[src/rtl/mem_wb_pipe_pkg.sv]
// Shared MEM/WB pipeline definitions: occupancy states, width defaults and
// the payload carried from the memory stage to writeback.
package mem_wb_pipe_pkg;

  localparam int XLEN_DEF = 64;
  localparam int RD_W_DEF = 5;

  // Occupancy of the stage: nothing held, main register only, main plus skid.
  typedef enum logic [1:0] {
    ST_EMPTY = 2'd0,
    ST_ONE   = 2'd1,
    ST_TWO   = 2'd2
  } pipe_state_t;

  // One MEM/WB entry at the default widths.
  typedef struct packed {
    logic [XLEN_DEF-1:0] mem_data;
    logic [XLEN_DEF-1:0] alu_result;
    logic [XLEN_DEF-1:0] pc;
    logic [RD_W_DEF-1:0] rd;
    logic                reg_write;
    logic                mem_to_reg;
    logic                jump;
  } mem_wb_payload_t;

endpackage

[src/rtl/mem_wb_pipe_entry_reg.sv]
// One held pipeline entry: loads a full payload when enabled, otherwise keeps
// its contents. Cleared to zero on reset so every head output reads zero.
module pipe_entry_reg
  import mem_wb_pipe_pkg::*;
#(
  parameter type payload_t = mem_wb_payload_t
) (
  input  logic     clk,
  input  logic     reset,
  input  logic     load,
  input  payload_t d,
  output payload_t q
);

  payload_t q_r;

  // Payload storage: clear on reset, capture on load, otherwise hold.
  always_ff @(posedge clk) begin
    if (reset) begin
      q_r <= '0;
    end else if (load) begin
      q_r <= d;
    end else begin
      q_r <= q_r;
    end
  end

  assign q = q_r;

endmodule

[src/rtl/mem_wb_pipe.sv]
// MEM/WB pipeline register with valid/ready handshakes. SKID_EN=1 gives a
// two-entry skid buffer whose in_ready is registered (no out_ready->in_ready
// path); SKID_EN=0 gives a single entry with a combinational in_ready.
module mem_wb_pipe
  import mem_wb_pipe_pkg::*;
#(
  parameter int XLEN    = XLEN_DEF,
  parameter int RD_W    = RD_W_DEF,
  parameter int SKID_EN = 1
) (
  input  logic            clk,
  input  logic            reset,
  input  logic            flush,
  input  logic            in_valid,
  output logic            in_ready,
  input  logic [XLEN-1:0] mem_data_in,
  input  logic [XLEN-1:0] alu_result_in,
  input  logic [XLEN-1:0] pc_in,
  input  logic [RD_W-1:0] rd_in,
  input  logic            RegWrite_in,
  input  logic            MemtoReg_in,
  input  logic            Jump_in,
  output logic            out_valid,
  input  logic            out_ready,
  output logic [XLEN-1:0] mem_data_out,
  output logic [XLEN-1:0] alu_result_out,
  output logic [XLEN-1:0] pc_out,
  output logic [RD_W-1:0] rd_out,
  output logic            RegWrite_out,
  output logic            MemtoReg_out,
  output logic            Jump_out,
  output logic [XLEN-1:0] wb_data_out
);

  // Payload layout at this instance's widths (same field order as the package type).
  typedef struct packed {
    logic [XLEN-1:0] mem_data;
    logic [XLEN-1:0] alu_result;
    logic [XLEN-1:0] pc;
    logic [RD_W-1:0] rd;
    logic            reg_write;
    logic            mem_to_reg;
    logic            jump;
  } payload_t;

  pipe_state_t state_r;
  pipe_state_t next_state_s;
  payload_t    in_pay_s;
  payload_t    main_d_s;
  payload_t    main_q_s;
  payload_t    skid_q_s;
  logic        main_load_s;
  logic        skid_load_s;
  logic        accept_s;
  logic        retire_s;
  logic        in_ready_s;
  logic        out_valid_s;

  assign in_pay_s = '{mem_data:   mem_data_in,
                      alu_result: alu_result_in,
                      pc:         pc_in,
                      rd:         rd_in,
                      reg_write:  RegWrite_in,
                      mem_to_reg: MemtoReg_in,
                      jump:       Jump_in};

  assign out_valid_s = (state_r != ST_EMPTY);
  assign accept_s    = in_valid & in_ready_s;
  assign retire_s    = out_valid_s & out_ready;

  generate
    if (SKID_EN != 0) begin : g_skid_ready
      logic in_ready_r;

      // Registered ready: stage can take another entry unless it will be full.
      always_ff @(posedge clk) begin
        if (reset) begin
          in_ready_r <= 1'b1;
        end else begin
          in_ready_r <= (next_state_s != ST_TWO);
        end
      end

      assign in_ready_s = in_ready_r;
    end else begin : g_single_ready
      assign in_ready_s = ~out_valid_s | out_ready;
    end
  endgenerate

  // State register: occupancy of main/skid entries.
  always_ff @(posedge clk) begin
    if (reset) begin
      state_r <= ST_EMPTY;
    end else begin
      state_r <= next_state_s;
    end
  end

  // Next-state logic; flush empties the stage and discards a same-cycle accept.
  always_comb begin
    next_state_s = state_r;
    if (flush) begin
      next_state_s = ST_EMPTY;
    end else begin
      case (state_r)
        ST_EMPTY: begin
          if (accept_s) begin
            next_state_s = ST_ONE;
          end else begin
            next_state_s = ST_EMPTY;
          end
        end
        ST_ONE: begin
          if (accept_s && retire_s) begin
            next_state_s = ST_ONE;
          end else if (accept_s) begin
            next_state_s = (SKID_EN != 0) ? ST_TWO : ST_ONE;
          end else if (retire_s) begin
            next_state_s = ST_EMPTY;
          end else begin
            next_state_s = ST_ONE;
          end
        end
        ST_TWO: begin
          if (retire_s) begin
            next_state_s = ST_ONE;
          end else begin
            next_state_s = ST_TWO;
          end
        end
        default: begin
          next_state_s = ST_EMPTY;
        end
      endcase
    end
  end

  // Load enables: main takes the new entry (or the skid entry when draining TWO).
  always_comb begin
    main_load_s = 1'b0;
    skid_load_s = 1'b0;
    main_d_s    = in_pay_s;
    if (flush) begin
      main_load_s = 1'b0;
      skid_load_s = 1'b0;
    end else begin
      case (state_r)
        ST_EMPTY: begin
          main_load_s = accept_s;
        end
        ST_ONE: begin
          main_load_s = accept_s & retire_s;
          skid_load_s = accept_s & ~retire_s & (SKID_EN != 0);
        end
        ST_TWO: begin
          main_load_s = retire_s;
          main_d_s    = skid_q_s;
        end
        default: begin
          main_load_s = 1'b0;
          skid_load_s = 1'b0;
        end
      endcase
    end
  end

  pipe_entry_reg #(.payload_t(payload_t)) u_main (
    .clk   (clk),
    .reset (reset),
    .load  (main_load_s),
    .d     (main_d_s),
    .q     (main_q_s)
  );

  pipe_entry_reg #(.payload_t(payload_t)) u_skid (
    .clk   (clk),
    .reset (reset),
    .load  (skid_load_s),
    .d     (in_pay_s),
    .q     (skid_q_s)
  );

  assign in_ready       = in_ready_s;
  assign out_valid      = out_valid_s;
  assign mem_data_out   = main_q_s.mem_data;
  assign alu_result_out = main_q_s.alu_result;
  assign pc_out         = main_q_s.pc;
  assign rd_out         = main_q_s.rd;
  assign MemtoReg_out   = main_q_s.mem_to_reg;
  assign Jump_out       = main_q_s.jump;
  // Writes to x0 and empty heads never reach the register file.
  assign RegWrite_out   = main_q_s.reg_write & out_valid_s & (main_q_s.rd != {RD_W{1'b0}});

  // Writeback select: jump link address, then load data, then ALU result.
  always_comb begin
    wb_data_out = main_q_s.alu_result;
    if (main_q_s.jump) begin
      wb_data_out = main_q_s.pc + {{(XLEN-3){1'b0}}, 3'd4};
    end else if (main_q_s.mem_to_reg) begin
      wb_data_out = main_q_s.mem_data;
    end else begin
      wb_data_out = main_q_s.alu_result;
    end
  end

endmodule

[config.mk]
export PLATFORM = asap7
export DESIGN_NAME = mem_wb_pipe
export DESIGN_NICKNAME = d
export VERILOG_FILES = /design/src/rtl/mem_wb_pipe_pkg.sv /design/src/rtl/mem_wb_pipe_entry_reg.sv /design/src/rtl/mem_wb_pipe.sv
export SDC_FILE = /design/constraint.sdc
export NUM_CORES = 1
export LEC_CHECK = 0
export BUFFER_PORTS_ARGS = -buffer_cell BUFx2_ASAP7_75t_R
export CAP_MARGIN = 20
export CELL_PAD_IN_SITES_DETAIL_PLACEMENT = 1
export CELL_PAD_IN_SITES_GLOBAL_PLACEMENT = 1
export CORE_MARGIN = 1
export CORE_UTILIZATION = 27
export CORNER = TC
export CTS_CLUSTER_DIAMETER = 25
export DETAILED_ROUTE_END_ITERATION = 8
export PLACE_DENSITY_LB_ADDON = 0.1
export SLEW_MARGIN = 20
export SYNTH_ARGS = -nofsm -noshare
export SYNTH_HDL_FRONTEND = slang
export SYNTH_HIERARCHICAL = 1
export SYNTH_MINIMUM_KEEP_SIZE = 0
export SYNTH_SLANG_ARGS = --single-unit
[constraint.sdc]
# times in ps, capacitances in fF
create_clock -name clk -period 280 [get_ports clk]
set_input_delay 42 -clock clk [delete_from_list [all_inputs] [get_ports clk]]
set_output_delay 42 -clock clk [all_outputs]
set_load 0.5 [all_outputs]
[asap7_excerpts/config.mk]
# Some lines of asap7/config.mk
# A value set with ?= is a default, which the design's own settings replace.
export DONT_USE_CELLS          = *x1p*_ASAP7* *xp*_ASAP7*
export DONT_USE_CELLS          += SDF* ICG*
export IO_PLACER_H             ?= M4
export IO_PLACER_V             ?= M5
export PLACE_DENSITY ?= 0.60
export MIN_ROUTING_LAYER       ?= M2
export MIN_CLK_ROUTING_LAYER   ?= M4
export MAX_ROUTING_LAYER       ?= M7
[asap7_excerpts/tech.lef]
# Some lines of asap7/lef/asap7_tech_1x_201209.lef
LAYER M1
  TYPE ROUTING ;
  DIRECTION VERTICAL ;
  PITCH 0.036 ;
  WIDTH 0.018 ;
END M1
LAYER M2
  TYPE ROUTING ;
  DIRECTION HORIZONTAL ;
  WIDTH 0.018 ;
  PITCH 0.045 0.036 ;
END M2
LAYER M3
  TYPE ROUTING ;
  DIRECTION VERTICAL ;
  PITCH 0.036 ;
  WIDTH 0.018 ;
END M3
LAYER M4
  TYPE ROUTING ;
  DIRECTION HORIZONTAL ;
  PITCH 0.048 ;
  WIDTH 0.024 ;
END M4
LAYER M5
  TYPE ROUTING ;
  DIRECTION VERTICAL ;
  PITCH 0.048 ;
  WIDTH 0.024 ;
END M5
LAYER M6
  TYPE ROUTING ;
  DIRECTION HORIZONTAL ;
  PITCH 0.064 ;
  WIDTH 0.032 ;
END M6
LAYER M7
  TYPE ROUTING ;
  DIRECTION VERTICAL ;
  PITCH 0.064 ;
  WIDTH 0.032 ;
  TYPE ROUTING ;
  DIRECTION VERTICAL ;
END M7
# Some lines of asap7/lef/asap7sc7p5t_28_R_1x_220121a.lef
SITE asap7sc7p5t
  CLASS CORE ;
  SIZE 0.054 BY 0.270 ;
END asap7sc7p5t
[asap7_excerpts/setRC.tcl]
# Some lines of asap7/setRC.tcl
# Resistance in kohm and capacitance in fF, per um of wire. Final timing uses extracted values instead.
set_layer_rc -layer M2 -resistance 4.62311E-02 -capacitance 1.84542E-01
set_layer_rc -layer M3 -resistance 3.63251E-02 -capacitance 1.53955E-01
set_layer_rc -layer M4 -resistance 2.03083E-02 -capacitance 1.89434E-01
set_layer_rc -layer M5 -resistance 1.93005E-02 -capacitance 1.71593E-01
set_layer_rc -layer M6 -resistance 1.18619E-02 -capacitance 1.76146E-01
set_layer_rc -layer M7 -resistance 1.25311E-02 -capacitance 1.47030E-01
set_wire_rc -signal -resistance 3.23151E-02 -capacitance 1.73323E-01
set_wire_rc -clock -resistance 5.13971E-02 -capacitance 1.44549E-01
[asap7_excerpts/cells.lib]
/* An excerpt, not the whole library; the values are those that the flow read. Cells: for some kinds
   of gate, the type with the most instances after synthesis of run 1. It also covers part of the
   worst setup path after layout of run 1. Delay tables are given for some arcs of that path. All
   files have the units and conditions of the first. Everything else is left out. */
/* asap7/lib/NLDM/asap7sc7p5t_AO_RVT_TT_nldm_211120.lib.gz */
library (asap7sc7p5t_AO_RVT_TT_nldm_211120) {
  delay_model : table_lookup;
  capacitive_load_unit (1,ff);
  leakage_power_unit : "1pW";
  time_unit : "1ps";
  voltage_unit : "1V";
  nom_temperature : 25;
  nom_voltage : 0.7;
  operating_conditions (PVT_0P7V_25C) {
    process : 1;
    temperature : 25;
    voltage : 0.7;
  }
  cell (AOI21x1_ASAP7_75t_R) {
    area : 0.11664;
    leakage_power () {
      value : 126.959;
    }
    pin (Y) {
      direction : output;
      function : "(!A1 * !B) + (!A2 * !B)";
      max_capacitance : 23.04;
    }
    pin (A1) {
      direction : input;
      capacitance : 1.11252;
    }
    pin (A2) {
      direction : input;
      capacitance : 0.963289;
    }
    pin (B) {
      direction : input;
      capacitance : 1.13437;
    }
  }
}
/* asap7/lib/NLDM/asap7sc7p5t_INVBUF_RVT_TT_nldm_220122.lib.gz */
library (asap7sc7p5t_INVBUF_RVT_TT_nldm_211120) {
  lu_table_template (delay_template_7x7_x1) {
    variable_1 : input_net_transition;
    variable_2 : total_output_net_capacitance;
  }
  cell (BUFx3_ASAP7_75t_R) {
    area : 0.08748;
    pin (Y) {
      direction : output;
      function : "A";
      max_capacitance : 92.16;
      timing () {
        related_pin : "A";
        timing_sense : positive_unate;
        timing_type : combinational;
        cell_rise (delay_template_7x7_x1) {
          index_1 ("5, 10, 20, 40, 80, 160, 320");
          index_2 ("1.44, 2.88, 5.76, 11.52, 23.04, 46.08, 92.16");
          values ( \
            "15.3359, 17.743, 21.9643, 29.8402, 45.2127, 75.7325, 136.685", \
            "17.108, 19.5031, 23.7218, 31.6066, 46.9681, 77.5072, 138.462", \
            "20.3993, 22.7706, 26.961, 34.7612, 50.1283, 80.6707, 141.619", \
            "25.6271, 28.069, 32.3295, 40.228, 55.5787, 85.9752, 146.954", \
            "32.6833, 35.2581, 39.5581, 47.4627, 62.842, 93.3083, 154.336", \
            "41.9449, 44.8229, 49.3642, 57.2867, 72.6131, 103.187, 164.469", \
            "53.6869, 56.99, 62.0785, 70.2437, 85.4655, 115.86, 176.886" \
          );
        }
      }
    }
    pin (A) {
      direction : input;
      capacitance : 0.62959;
    }
  }
  cell (INVx1_ASAP7_75t_R) {
    area : 0.04374;
    leakage_power () {
      value : 51.1588;
    }
    pin (Y) {
      direction : output;
      function : "!A";
      max_capacitance : 46.08;
    }
    pin (A) {
      direction : input;
      capacitance : 0.619928;
    }
  }
}
/* asap7/lib/NLDM/asap7sc7p5t_SEQ_RVT_TT_nldm_220123.lib */
library (asap7sc7p5t_SEQ_RVT_TT_nldm_220123) {
  lu_table_template (delay_template_7x7) {
    variable_1 : input_net_transition;
    variable_2 : total_output_net_capacitance;
  }
  cell (DFFHQNx1_ASAP7_75t_R) {
    area : 0.2916;
    pin (QN) {
      direction : output;
      function : "IQN";
      max_capacitance : 46.08;
      timing () {
        related_pin : "CLK";
        timing_sense : non_unate;
        timing_type : rising_edge;
        cell_fall (delay_template_7x7) {
          index_1 ("5, 10, 20, 40, 80, 160, 320");
          index_2 ("0.72, 1.44, 2.88, 5.76, 11.52, 23.04, 46.08");
          values ( \
            "45.3965, 50.6291, 58.9449, 71.3712, 92.0028, 130.155, 205.035", \
            "47.1353, 52.3665, 60.6831, 73.1098, 93.7363, 131.906, 206.78", \
            "50.4067, 55.6394, 63.9543, 76.3841, 97.0178, 135.181, 210.049", \
            "56.0443, 61.2689, 69.5821, 82.014, 102.663, 140.816, 215.688", \
            "63.7522, 69.0054, 77.3232, 89.7627, 110.403, 148.556, 223.446", \
            "74.2208, 79.4393, 87.7537, 100.194, 120.85, 159.017, 233.905", \
            "88.24, 93.4425, 101.744, 114.199, 134.848, 173.039, 247.907" \
          );
        }
      }
    }
    pin (CLK) {
      direction : input;
      capacitance : 0.474736;
    }
    pin (D) {
      direction : input;
      capacitance : 0.558822;
    }
    ff (IQN,IQNN) {
      clocked_on : "CLK";
      next_state : "!D";
    }
  }
}
/* asap7/lib/NLDM/asap7sc7p5t_SIMPLE_RVT_TT_nldm_211120.lib.gz */
library (asap7sc7p5t_SIMPLE_RVT_TT_nldm_211120) {
  lu_table_template (delay_template_7x7_x1) {
    variable_1 : input_net_transition;
    variable_2 : total_output_net_capacitance;
  }
  cell (AND4x2_ASAP7_75t_R) {
    area : 0.11664;
    pin (Y) {
      direction : output;
      function : "(A * B * C * D)";
      max_capacitance : 92.16;
      timing () {
        related_pin : "A";
        timing_sense : positive_unate;
        timing_type : combinational;
        cell_rise (delay_template_7x7_x1) {
          index_1 ("5, 10, 20, 40, 80, 160, 320");
          index_2 ("1.44, 2.88, 5.76, 11.52, 23.04, 46.08, 92.16");
          values ( \
            "32.781, 37.4793, 45.1791, 58.1731, 81.8767, 127.812, 219.11", \
            "33.7858, 38.5448, 46.2172, 59.23, 82.975, 128.907, 220.199", \
            "36.3414, 41.0881, 48.7521, 61.7787, 85.5139, 131.456, 222.754", \
            "42.2259, 46.9299, 54.574, 67.6223, 91.3509, 137.3, 228.606", \
            "51.1728, 55.9796, 63.7898, 76.9806, 100.775, 146.751, 238.056", \
            "64.2386, 69.2081, 76.9927, 90.1852, 114.16, 160.396, 251.738", \
            "82.1692, 87.5364, 95.6727, 108.818, 132.772, 179.23, 271.212" \
          );
        }
      }
    }
    pin (A) {
      direction : input;
      capacitance : 0.594102;
    }
    pin (B) {
      direction : input;
      capacitance : 0.551155;
    }
    pin (C) {
      direction : input;
      capacitance : 0.548683;
    }
    pin (D) {
      direction : input;
      capacitance : 0.565816;
    }
  }
  cell (NAND2x1_ASAP7_75t_R) {
    area : 0.08748;
    leakage_power () {
      value : 91.2355;
    }
    pin (Y) {
      direction : output;
      function : "(!A) + (!B)";
      max_capacitance : 46.08;
    }
    pin (A) {
      direction : input;
      capacitance : 0.990183;
    }
    pin (B) {
      direction : input;
      capacitance : 0.990331;
    }
  }
}
# Use of the excerpt's cells after synthesis of run 1
# synth_cell_usage
lib_cell,n,total_area_um2
INVx1,450,19.683
AOI21x1,440,51.322
NAND2x1,440,38.491
DFFHQNx1,403,117.515
AND4x2,12,1.400
types not in the excerpt (26),1364,132.197
total,3109,360.607

# Slew, load and delay along the final worst setup path of run 1
# With extracted wires. A load is pins plus wire; the timer also models wire resistance, so a delay can differ from the table's value at that load.
# layout_launch
path_kind,flip-flop to output port
launch_clk_at_ps,102.9
# layout_path_arcs
lib_cell,arc,edge_in_out,wire_delay_in_ps,input_slew_ps,output_load_fF,cell_delay_ps
DFFHQNx1,CLK to QN,rise to fall,0.0,22.5,2.02,59.6
INVx2,A to Y,fall to rise,0.1,29.7,1.95,14.4
AND5x2,C to Y,rise to rise,0.1,16.4,7.00,52.0
AND4x2,A to Y,rise to rise,3.0,43.7,6.87,57.3
AND4x2,A to Y,rise to rise,1.5,42.6,5.53,53.8
AND3x1,C to Y,rise to rise,1.9,36.9,1.22,31.1
OA31x2,A3 to Y,rise to rise,0.1,17.3,0.75,26.7
BUFx3,A to Y,rise to rise,0.1,11.4,0.73,16.4
# layout_capture
arrival_time_ps,421.1
required_ps,238.0
path_slack_ps,-183.1

==> results of run 1 <==
[routing by layer]
layer / vias to the layer above / share of wire [%]
M2: 17600 / 41
M6: 0 / 0
M4: 306 / 6.5
M1: 12500 / -
M7: - / 0
M3: 1122 / 50
M5: 0 / 2.6
[timing repair]
| action | 4_1_cts | 5_1_grt |
|---|---|---|
| endpoints found under the setup margin | 469 | 490 |
| pin swaps | 138 | 225 |
| hold endpoints to repair | 403 | 0 |
| setup buffers | 39 | 54 |
| hold buffers | 659 | 0 |
| cloned | 64 | 34 |
| gates resized for setup | 362 | 339 |
[power by group through the flow]
stage	Clock, mW	Sequential [mW]	Combinational (mW)
2_1_floorplan	0	1.87	0.512
3_3_place_gp	0	1.88	0.794
3_5_place_dp	0	1.88	0.796
4_1_cts	1.53	1.82	1.09
5_1_grt	1.58	1.82	1.18
6_report	1.50	1.82	1.13
[layout make-up]
class | count | share of cell area [%]
Tap cell | 338 | 1.87
Clock buffer | 43 | 2.05
Timing Repair Buffer | 1556 | 29.3
Timing Repair inverter | 2 | 0.0553
Clock inverter | 6 | 0.0940
Multi-Input combinational cell | 2049 | 40.5
Inverter | 450 | 3.89
Sequential cell | 403 | 22.3
[state kept, by name, indices dropped and copies added (netlist names)]
| register | flops |
|---|---|
| u_skid/q | 200 |
| in_ready | 1 |
| u_main/q | 200 |
| state_r | 2 |
[Yosys cell counts, types with 3 or more instances]
master      n  share of area (%)
BUFx6f     83                3.4
AOI21x1   440                 14
AND4x1     42                1.2
DFFHQNx1  403                 33
AND5x1     16               0.52
OR2x2     410                9.9
NAND2x1   440                 11
INVx1     450                5.5
AO21x1    257                6.2
OA211x2    31                1.0
AND3x1     44                1.1
BUFx12f    10               0.73
OA21x2      5               0.14
OA31x2     10               0.61
NOR2x1      3              0.073
AND4x2     12               0.39
BUFx2     114                2.3
XNOR2x2    35                1.6
AND2x2    275                6.7
XOR2x2     13               0.58
[per-stage QoR]
step / util [%] / instances
after global placement: 31.2 / 3977
final: 39.6 / 4847
after global routing: 39.6 / 4847
after floorplan: - / 3109
after CTS: 37.9 / 4788
after detailed placement: 31.2 / 3977
[logic make-up after synthesis]
group                  after synthesis  share of synthesized area, %
AO/OA/AOI/OAI                      747                          22.4
AND/OR/NAND/NOR                   1254                          31.1
XOR/XNOR                            48                          2.13
buffers and inverters              657                          11.8
flip-flops                         403                          32.6
[worst max-delay path, stage by stage (launching register included)]
cell and delay [ps]:
DFFHQNx1 60, INVx2 14, AND5x2 52, AND4x2 57
AND4x2 54, AND3x1 31, OA31x2 27, BUFx3 16
[path summary, 6_finish.rpt]
kind                            cells past startpoint            start               to
worst min register to register                      2     u_skid/q[91]     u_skid/q[91]
worst max-delay path                                7     u_main/q[13]  wb_data_out[62]
worst min-delay path                                5  mem_data_in[61]    u_skid/q[197]
worst max register to register                     10       state_r[1]    u_main/q[107]
==> results_dict.tcl, run 1 <==
set metrics [dict create \
    ir_drop_mv 4.63 \
    drive_gt1_share_pct 58.9 \
    worstPathRequired_ps 238 \
    grt-ovfl-total 0 \
    wl_per_cell_um 2.92 \
    hold_path_class "in2reg" \
    stdcell_area_sq_um 527 \
    hpwl_mm 9.96 \
    ys_types 31 \
    post_dp_cell_area_sq_um 416 \
    die-area_sq_um 1490 \
    drt_iter0_drc 394 \
    postRouteAntennaNets 0 \
    multi_input_area_sq_um 213 \
    cp-end-kind "output pin" \
    cts_buffer_depth 3 \
    syn-num-nets 3314 \
    cts_buffers 27 \
    fin_crit_sh_pct 165 \
    cap_viol_max_count 0 \
    seqCellArea_sq_um 118 \
    maxSlewHeadroom_pct 55.8 \
    h-tree-depth 1 \
    reg2reg_slack_ps -53 \
    power_frac_clock_pct 33.7 \
    drv_slew 0 \
    outcome "finished, violations left" \
    busiest_layer "M2" \
    cts_tree "done" \
    initial_core_util_pct 27.1 \
    grt_max_degree 48 \
    power_switching_mw 1.25 \
    wl_m4_um 920 \
    place_ws_ps -71.9 \
    seqPwrFrac_pct 40.9 \
    rows 135 \
    violations "setup timing" \
    cts.sinks 403 \
    clk_pin_slew_worst_paths_ps 23 \
    grt_pass1_wl_mm 19.7 \
    finalHoldViolations 0 \
    min_period_ps 463 \
    m3_length_mm 7.03 \
    track_usage_pct 10.9 \
    pwr_density_cell_nw_per_um2 8430 \
    die_x_um 38.5 \
    syn_avg_cell_area_sq_um 0.116 \
    fp.dieH_um 38.5 \
    use_m3_pct 23.4 \
    tns_ps -23068 \
    grt_pass1_vias 31200 \
    fin_total_pwr_mw 4.45 \
    p_int_mw 3.19 \
    skew_ps 13.1 \
    clk_latency_ps 107 \
    crit_fanout 8 \
    drt-m2-wl_mm 5.82 \
    via_per_inst 6.50 \
    final_cell_mix "BUFx2, AOI21x1, OR2x2" \
    area_delta_synth_final_pct 46.2 \
    whs_ps 11.1 \
    ys_seq_area_share_pct 32.6 \
    vias 31500 \
    ys.flop_type "DFFHQNx1" \
    io_pins 471 \
    place.gp.congestion 0.576 \
    setup_slack_ps -183 \
    swShare_pct 28.2 \
    start_kind "flip-flop" \
    nFillCells 8489 \
    wirelength_mm 14.1 \
    clock.fmax_ghz 2.16 \
    ys.warnings.count 34 \
    final_common_cell "BUFx2" \
    p_leak_nw 615 \
    synth_seq_cells 403 \
    combinationalPowerShare_pct 25.4 \
    grt_setup_unrepaired "true" \
    core_region_area_sq_um 1330 \
    critPathKind "reg2out" \
    port_buffers 470 \
    nNetsFinal 4694 \
    drtPass1Iterations 4 \
    syn_area_sq_um 361 \
    setup-violations-final 469 \
    drc 0 \
    grt_use_m2_pct 24.5 \
    num_antenna_cells 0 \
    root_buffer "BUFx8" \
    synth_cells 3109 \
    use_m4_pct 3.19 \
    synthArstFlopShare_pct 0 \
    worst_pin_slew_ps 142 \
    worstPathArrival_ps 421 \
]
No activity file was read; power rests on OpenSTA's default activity.
==> run 2: changes to the inputs <==
Settings changed: SYNTH_HIERARCHICAL 1 to default, SYNTH_MINIMUM_KEEP_SIZE 0 to default.
==> results_dict.tcl, run 2 <==
set metrics [dict create \
    critPathKind "reg2out" \
    crit_fanout 5 \
    initial_core_util_pct 27.2 \
    fin_total_pwr_mw 4.33 \
    worstPathArrival_ps 443 \
    syn_avg_cell_area_sq_um 0.129 \
    port_buffers 470 \
    outcome "finished, violations left" \
    syn-num-nets 2653 \
    final_cell_mix "BUFx2, OA211x2, DFFHQNx1" \
    drv_slew 0 \
    cap_viol_max_count 0 \
    track_usage_pct 11.3 \
    setup-violations-final 458 \
    violations "setup timing" \
    reg2regPathDepth 10 \
    setup_slack_ps -205 \
    clk_latency_ps 102 \
    cp-end-kind "output pin" \
    worst_pin_slew_ps 151 \
    yosysMostFrequentCell "NAND2x1" \
    synth_seq_cells 403 \
    start_kind "flip-flop" \
    drive_gt1_share_pct 59.6 \
    worstPathRequired_ps 238 \
    wl_per_cell_um 3.60 \
    core_region_area_sq_um 1160 \
    postRouteAntennaNets 0 \
    cp_num_buf_inv 1 \
    grt_pass1_wl_mm 17.8 \
    drtPass1Iterations 4 \
    crit_slowest_cell "OR5x1" \
    drt_iter0_drc 530 \
    ys.warnings.count 1 \
    synth_area_leaders "DFFHQNx1, OA211x2, NAND2x1" \
    place_ws_ps -100 \
    wirelength_mm 13.5 \
    nNetsFinal 3637 \
    maxSlewHeadroom_pct 52.7 \
    hpwl_mm 8.91 \
    vias 28600 \
    nFillCells 6907 \
    synth_cells 2448 \
    via_per_inst 7.60 \
    cts_buffer_depth 3 \
    final_common_cell "BUFx2" \
    drc 0 \
    ir_drop_mv 4.42 \
    grt_setup_unrepaired "true" \
    ys_seq_area_share_pct 37.1 \
    hold_path_depth 5 \
    critPathMaxStageDelay_ps 66 \
    num_antenna_cells 0 \
    die_x_um 36.2 \
    syn_area_sq_um 317 \
    ys_types 30 \
    area_delta_synth_final_pct 42.5 \
    ys.flop_type "DFFHQNx1" \
    fp.dieH_um 36.2 \
    die-area_sq_um 1310 \
    grt_pass1_vias 26000 \
    cts_tree "done" \
    grt-ovfl-total 0 \
    clk_pin_slew_worst_paths_ps 24 \
    root_buffer "BUFx8" \
    min_period_ps 485 \
    cts_buffers 26 \
    synth_top_area_share_pct 37.1 \
    yosys.area.top_type "DFFHQNx1" \
    synthTopCellsByCount "NAND2x1, OA211x2, BUFx2" \
    clock.fmax_ghz 2.06 \
    min-delay-start "alu_result_in[26]" \
    path_common_cell "OR5x1" \
    pwr_density_cell_nw_per_um2 9600 \
    place.gp.congestion 0.597 \
    cp_top_family "simple AND/OR/NAND/NOR gates" \
    skew_ps 8.48 \
    finalHoldViolations 0 \
    grt_max_degree 101 \
    h-tree-depth 1 \
    synthArstFlopShare_pct 0 \
    holdPathEnd "u_main.q[98]" \
    p_leak_nw 501 \
    r2r-start "state_r[1]" \
    fin_crit_sh_pct 173 \
    hold_path_class "in2reg" \
    io_pins 471 \
    cts.sinks 403 \
    reg2reg_slack_ps -34 \
    path_cells "OR5x1, OR4x1, OR3x2, OR5x1, OA211x2, BUFx3" \
    r2r_end "u_skid.q[15]" \
    rows 126 \
    whs_ps 3.86 \
]
[run 2: changes by cell type after synthesis, moves of 81 or more]
cell	delta
INVx1	-243
OA211x2	+426
BUFx2	+300
AO21x1	-186
AOI211x1	+199
OR2x2	-392
AND2x2	-264
BUFx6f	-81
AOI21x1	-435
[run 2: logic make-up after synthesis]
family	count (synthesis)	share of synthesized area [%]
AOI/OAI and AO/OA	792	32.2
xor gates and xnor gates	17	0.861
buffers and inverters	627	12.6
DFF	403	37.1
and+or+nand+nor	609	17.2
[run 2: power breakdown]
| part | switching (mW) | internal, mW | total [mW] | leakage [nW] |
|---|---|---|---|---|
| logic | 0.452 | 0.570 | 1.02 | 395 |
| clock network | 0.687 | 0.742 | 1.43 | 16.2 |
| registers | 0.0731 | 1.81 | 1.88 | 89.7 |
[run 2: cell type report]
class                   count  area, sq um  share of cell area (%)
clock buffers              34         9.58                    2.12
repair buffers           1376          140                    31.0
multi-input cells        1418          164                    36.4
inverters                 207         9.37                    2.08
flip-flops and latches    403          118                    26.1
well taps                 316         9.21                    2.04
clock inverters            12         1.25                   0.278
[run 2: per-stage QoR]
stage | TNS [ps] | std cells | util [%] | instance area [sq um]
floorplan | -2279 | 2448 | - | 317
detailed placement | -4831 | 3063 | 30.6 | 356
global route | -21602 | 3766 | 38.8 | 451
finish | -16913 | 3766 | 38.8 | 451
CTS | -12550 | 3652 | 36.2 | 421
global placement | -4855 | 3063 | 30.6 | 356
[run 2: timing repair]
item / in CTS / in global routing
cloned: 44 / 60
hold endpoints to repair: 403 / 3
hold buffers: 463 / 3
setup buffers: 37 / 65
endpoints found under the setup margin: 194 / 479
gates resized for setup: 276 / 365
pin swaps: 94 / 133
[run 2: how the worst max path moves through the flow]
stage	from	end	slack (ps)	depth (start not counted)
3_5_place_dp	u_main.q[14]	wb_data_out[48]	-100	8
4_1_cts	u_main.q[10]	wb_data_out[44]	-204	9
5_1_grt	u_main.q[13]	wb_data_out[27]	-220	7
2_1_floorplan	u_main.q[10]	wb_data_out[39]	-71	7
6_report	u_main.q[13]	wb_data_out[62]	-205	6
3_3_place_gp	u_main.q[14]	wb_data_out[48]	-100	8
[run 2: routing by layer]
metal	wire length, um	GRT usage (%)	part of all wire [%]	vias up
M1	-	-	-	10300
M2	5480	25.6	40	16600
M3	6720	23.8	50	1420
M4	949	3.16	7.0	294
M5	387	1.93	2.9	2
M6	0	0	0	0
M7	0	0	0	-
[run 2: worst min-delay path, stage by stage]
cell and delay (ps):
BUFx2 15, BUFx2 19, NAND2x1 11, OA211x2 25, AOI211x1 10
==> run 3: changes to the inputs <==
Clock period 280 ps to 540 ps, I/O delays scaled along.
==> results_dict.tcl, run 3 (synthesis results as in run 2) <==
set metrics [dict create \
    skew_ps 12.5 \
    cp_top_family "simple AND/OR/NAND/NOR gates" \
    final_common_cell "BUFx2" \
    via_per_inst 8.05 \
    busiest_layer "M2" \
    grt_setup_unrepaired "true" \
    pwr_density_cell_nw_per_um2 6170 \
    cts_buffers 26 \
    worstPathRequired_ps 459 \
    final_cell_mix "BUFx2, NAND2x1, OA211x2" \
    num_antenna_cells 0 \
    worst_pin_slew_ps 256 \
    stdcell_area_sq_um 351 \
    drv_slew 0 \
    post_dp_cell_area_sq_um 336 \
    cts.sinks 403 \
    postRouteAntennaNets 0 \
    start_kind "flip-flop" \
    grt_pass1_wl_mm 15.7 \
    multi_input_area_sq_um 159 \
    fin_total_pwr_mw 2.17 \
    cts_buffer_depth 3 \
    track_usage_pct 9.99 \
    outcome "complete, no violations" \
    fp.dieH_um 36.2 \
    wl_per_cell_um 3.87 \
    dp.cells 2862 \
    utilization_pct 30.2 \
    setup_slack_ps 14.2 \
    hpwl_mm 8.30 \
    drtPass1Iterations 4 \
    cp_num_buf_inv 1 \
    grt_pass1_vias 22200 \
    ir_drop_mv 2.49 \
    seqCellArea_sq_um 118 \
    path_common_cell "OR4x2" \
    use_m4_pct 3.23 \
    root_buffer "BUFx8" \
    cap_viol_max_count 0 \
    die-area_sq_um 1310 \
    crit_slowest_cell "DFFHQNx1" \
    port_buffers 470 \
    drt_iter0_drc 508 \
    use_m3_pct 20.3 \
    hold_path_class "in2reg" \
    finalHoldViolations 0 \
    tns_ps 0 \
    clock.fmax_ghz 1.90 \
    maxSlewHeadroom_pct 20.0 \
    worstPathArrival_ps 445 \
    h-tree-depth 1 \
    place_ws_ps 51.8 \
    wirelength_mm 11.3 \
    grt-ovfl-total 0 \
    setup-violations-final 0 \
    grt_max_degree 102 \
    p_leak_nw 309 \
    drc 0 \
    clk_pin_slew_worst_paths_ps 20 \
    cts_tree "done" \
    min_period_ps 526 \
    drive_gt1_share_pct 43.4 \
    cp-end-kind "output pin" \
    path_cells "OR4x1, OR4x2, OR4x2, OA21x2, AO21x1, BUFx2" \
    die_x_um 36.2 \
    place.gp.congestion 0.573 \
    clk_latency_ps 102 \
    final_cells 2924 \
    critPathKind "reg2out" \
    area_delta_synth_final_pct 11.0 \
    vias 23500 \
    grt_use_m2_pct 22.9 \
    io_pins 471 \
    rows 126 \
    nFillCells 6182 \
    critPathMaxStageDelay_ps 74 \
    crit_fanout 8 \
    core_region_area_sq_um 1160 \
    nNetsFinal 2795 \
    fin_crit_sh_pct 97.4 \
    initial_core_util_pct 27.2 \
    whs_ps 7.74 \
]
[run 3: power breakdown]
group | internal, mW | leakage [nW] | switching (mW)
logic | 0.178 | 199 | 0.178
registers | 0.938 | 90.1 | 0.0486
clock network | 0.476 | 19.2 | 0.348
[run 3: cell type report]
type,instances,share of cell area (%)
clock inverter,4,0.162
timing repair buffer,534,12.4
inverter,207,2.59
sequential,403,33.5
tap,316,2.62
multi-input combinational,1418,45.3
clock buffer,42,3.42
[run 3: timing repair]
action                                  CTS  global route
pin swaps                                 4             3
endpoints found under the setup margin   46            21
endpoints found under the hold margin     0             0
setup buffers                             8             3
hold buffers                              0             0
gates resized for setup                   3            16
[run 3: worst register-to-register path, delay by kind of cell (launching register included)]
family,cells,stage delay (ps)
AOI/OAI and AO/OA,3,180
DFF,1,75
buffers and inverters,2,104
and+or+nand+nor,1,26
[run 3: layer usage]
layer	vias to the layer above	wire length, um
M1	8642	-
M2	13500	4650
M3	1143	5410
M4	279	842
M5	0	417
M6	0	0
M7	-	0
[run 3: path summary, 6_finish.rpt]
path / startpoint / end / slack [ps] / cells past startpoint
max: u_main.q[28] / wb_data_out[52] / 14 / 6
min: flush / state_r[1] / 8 / 3
max reg2reg: state_r[1] / u_main.q[79] / 131 / 6
min reg2reg: u_main.q[162] / u_main.q[162] / 58 / 1
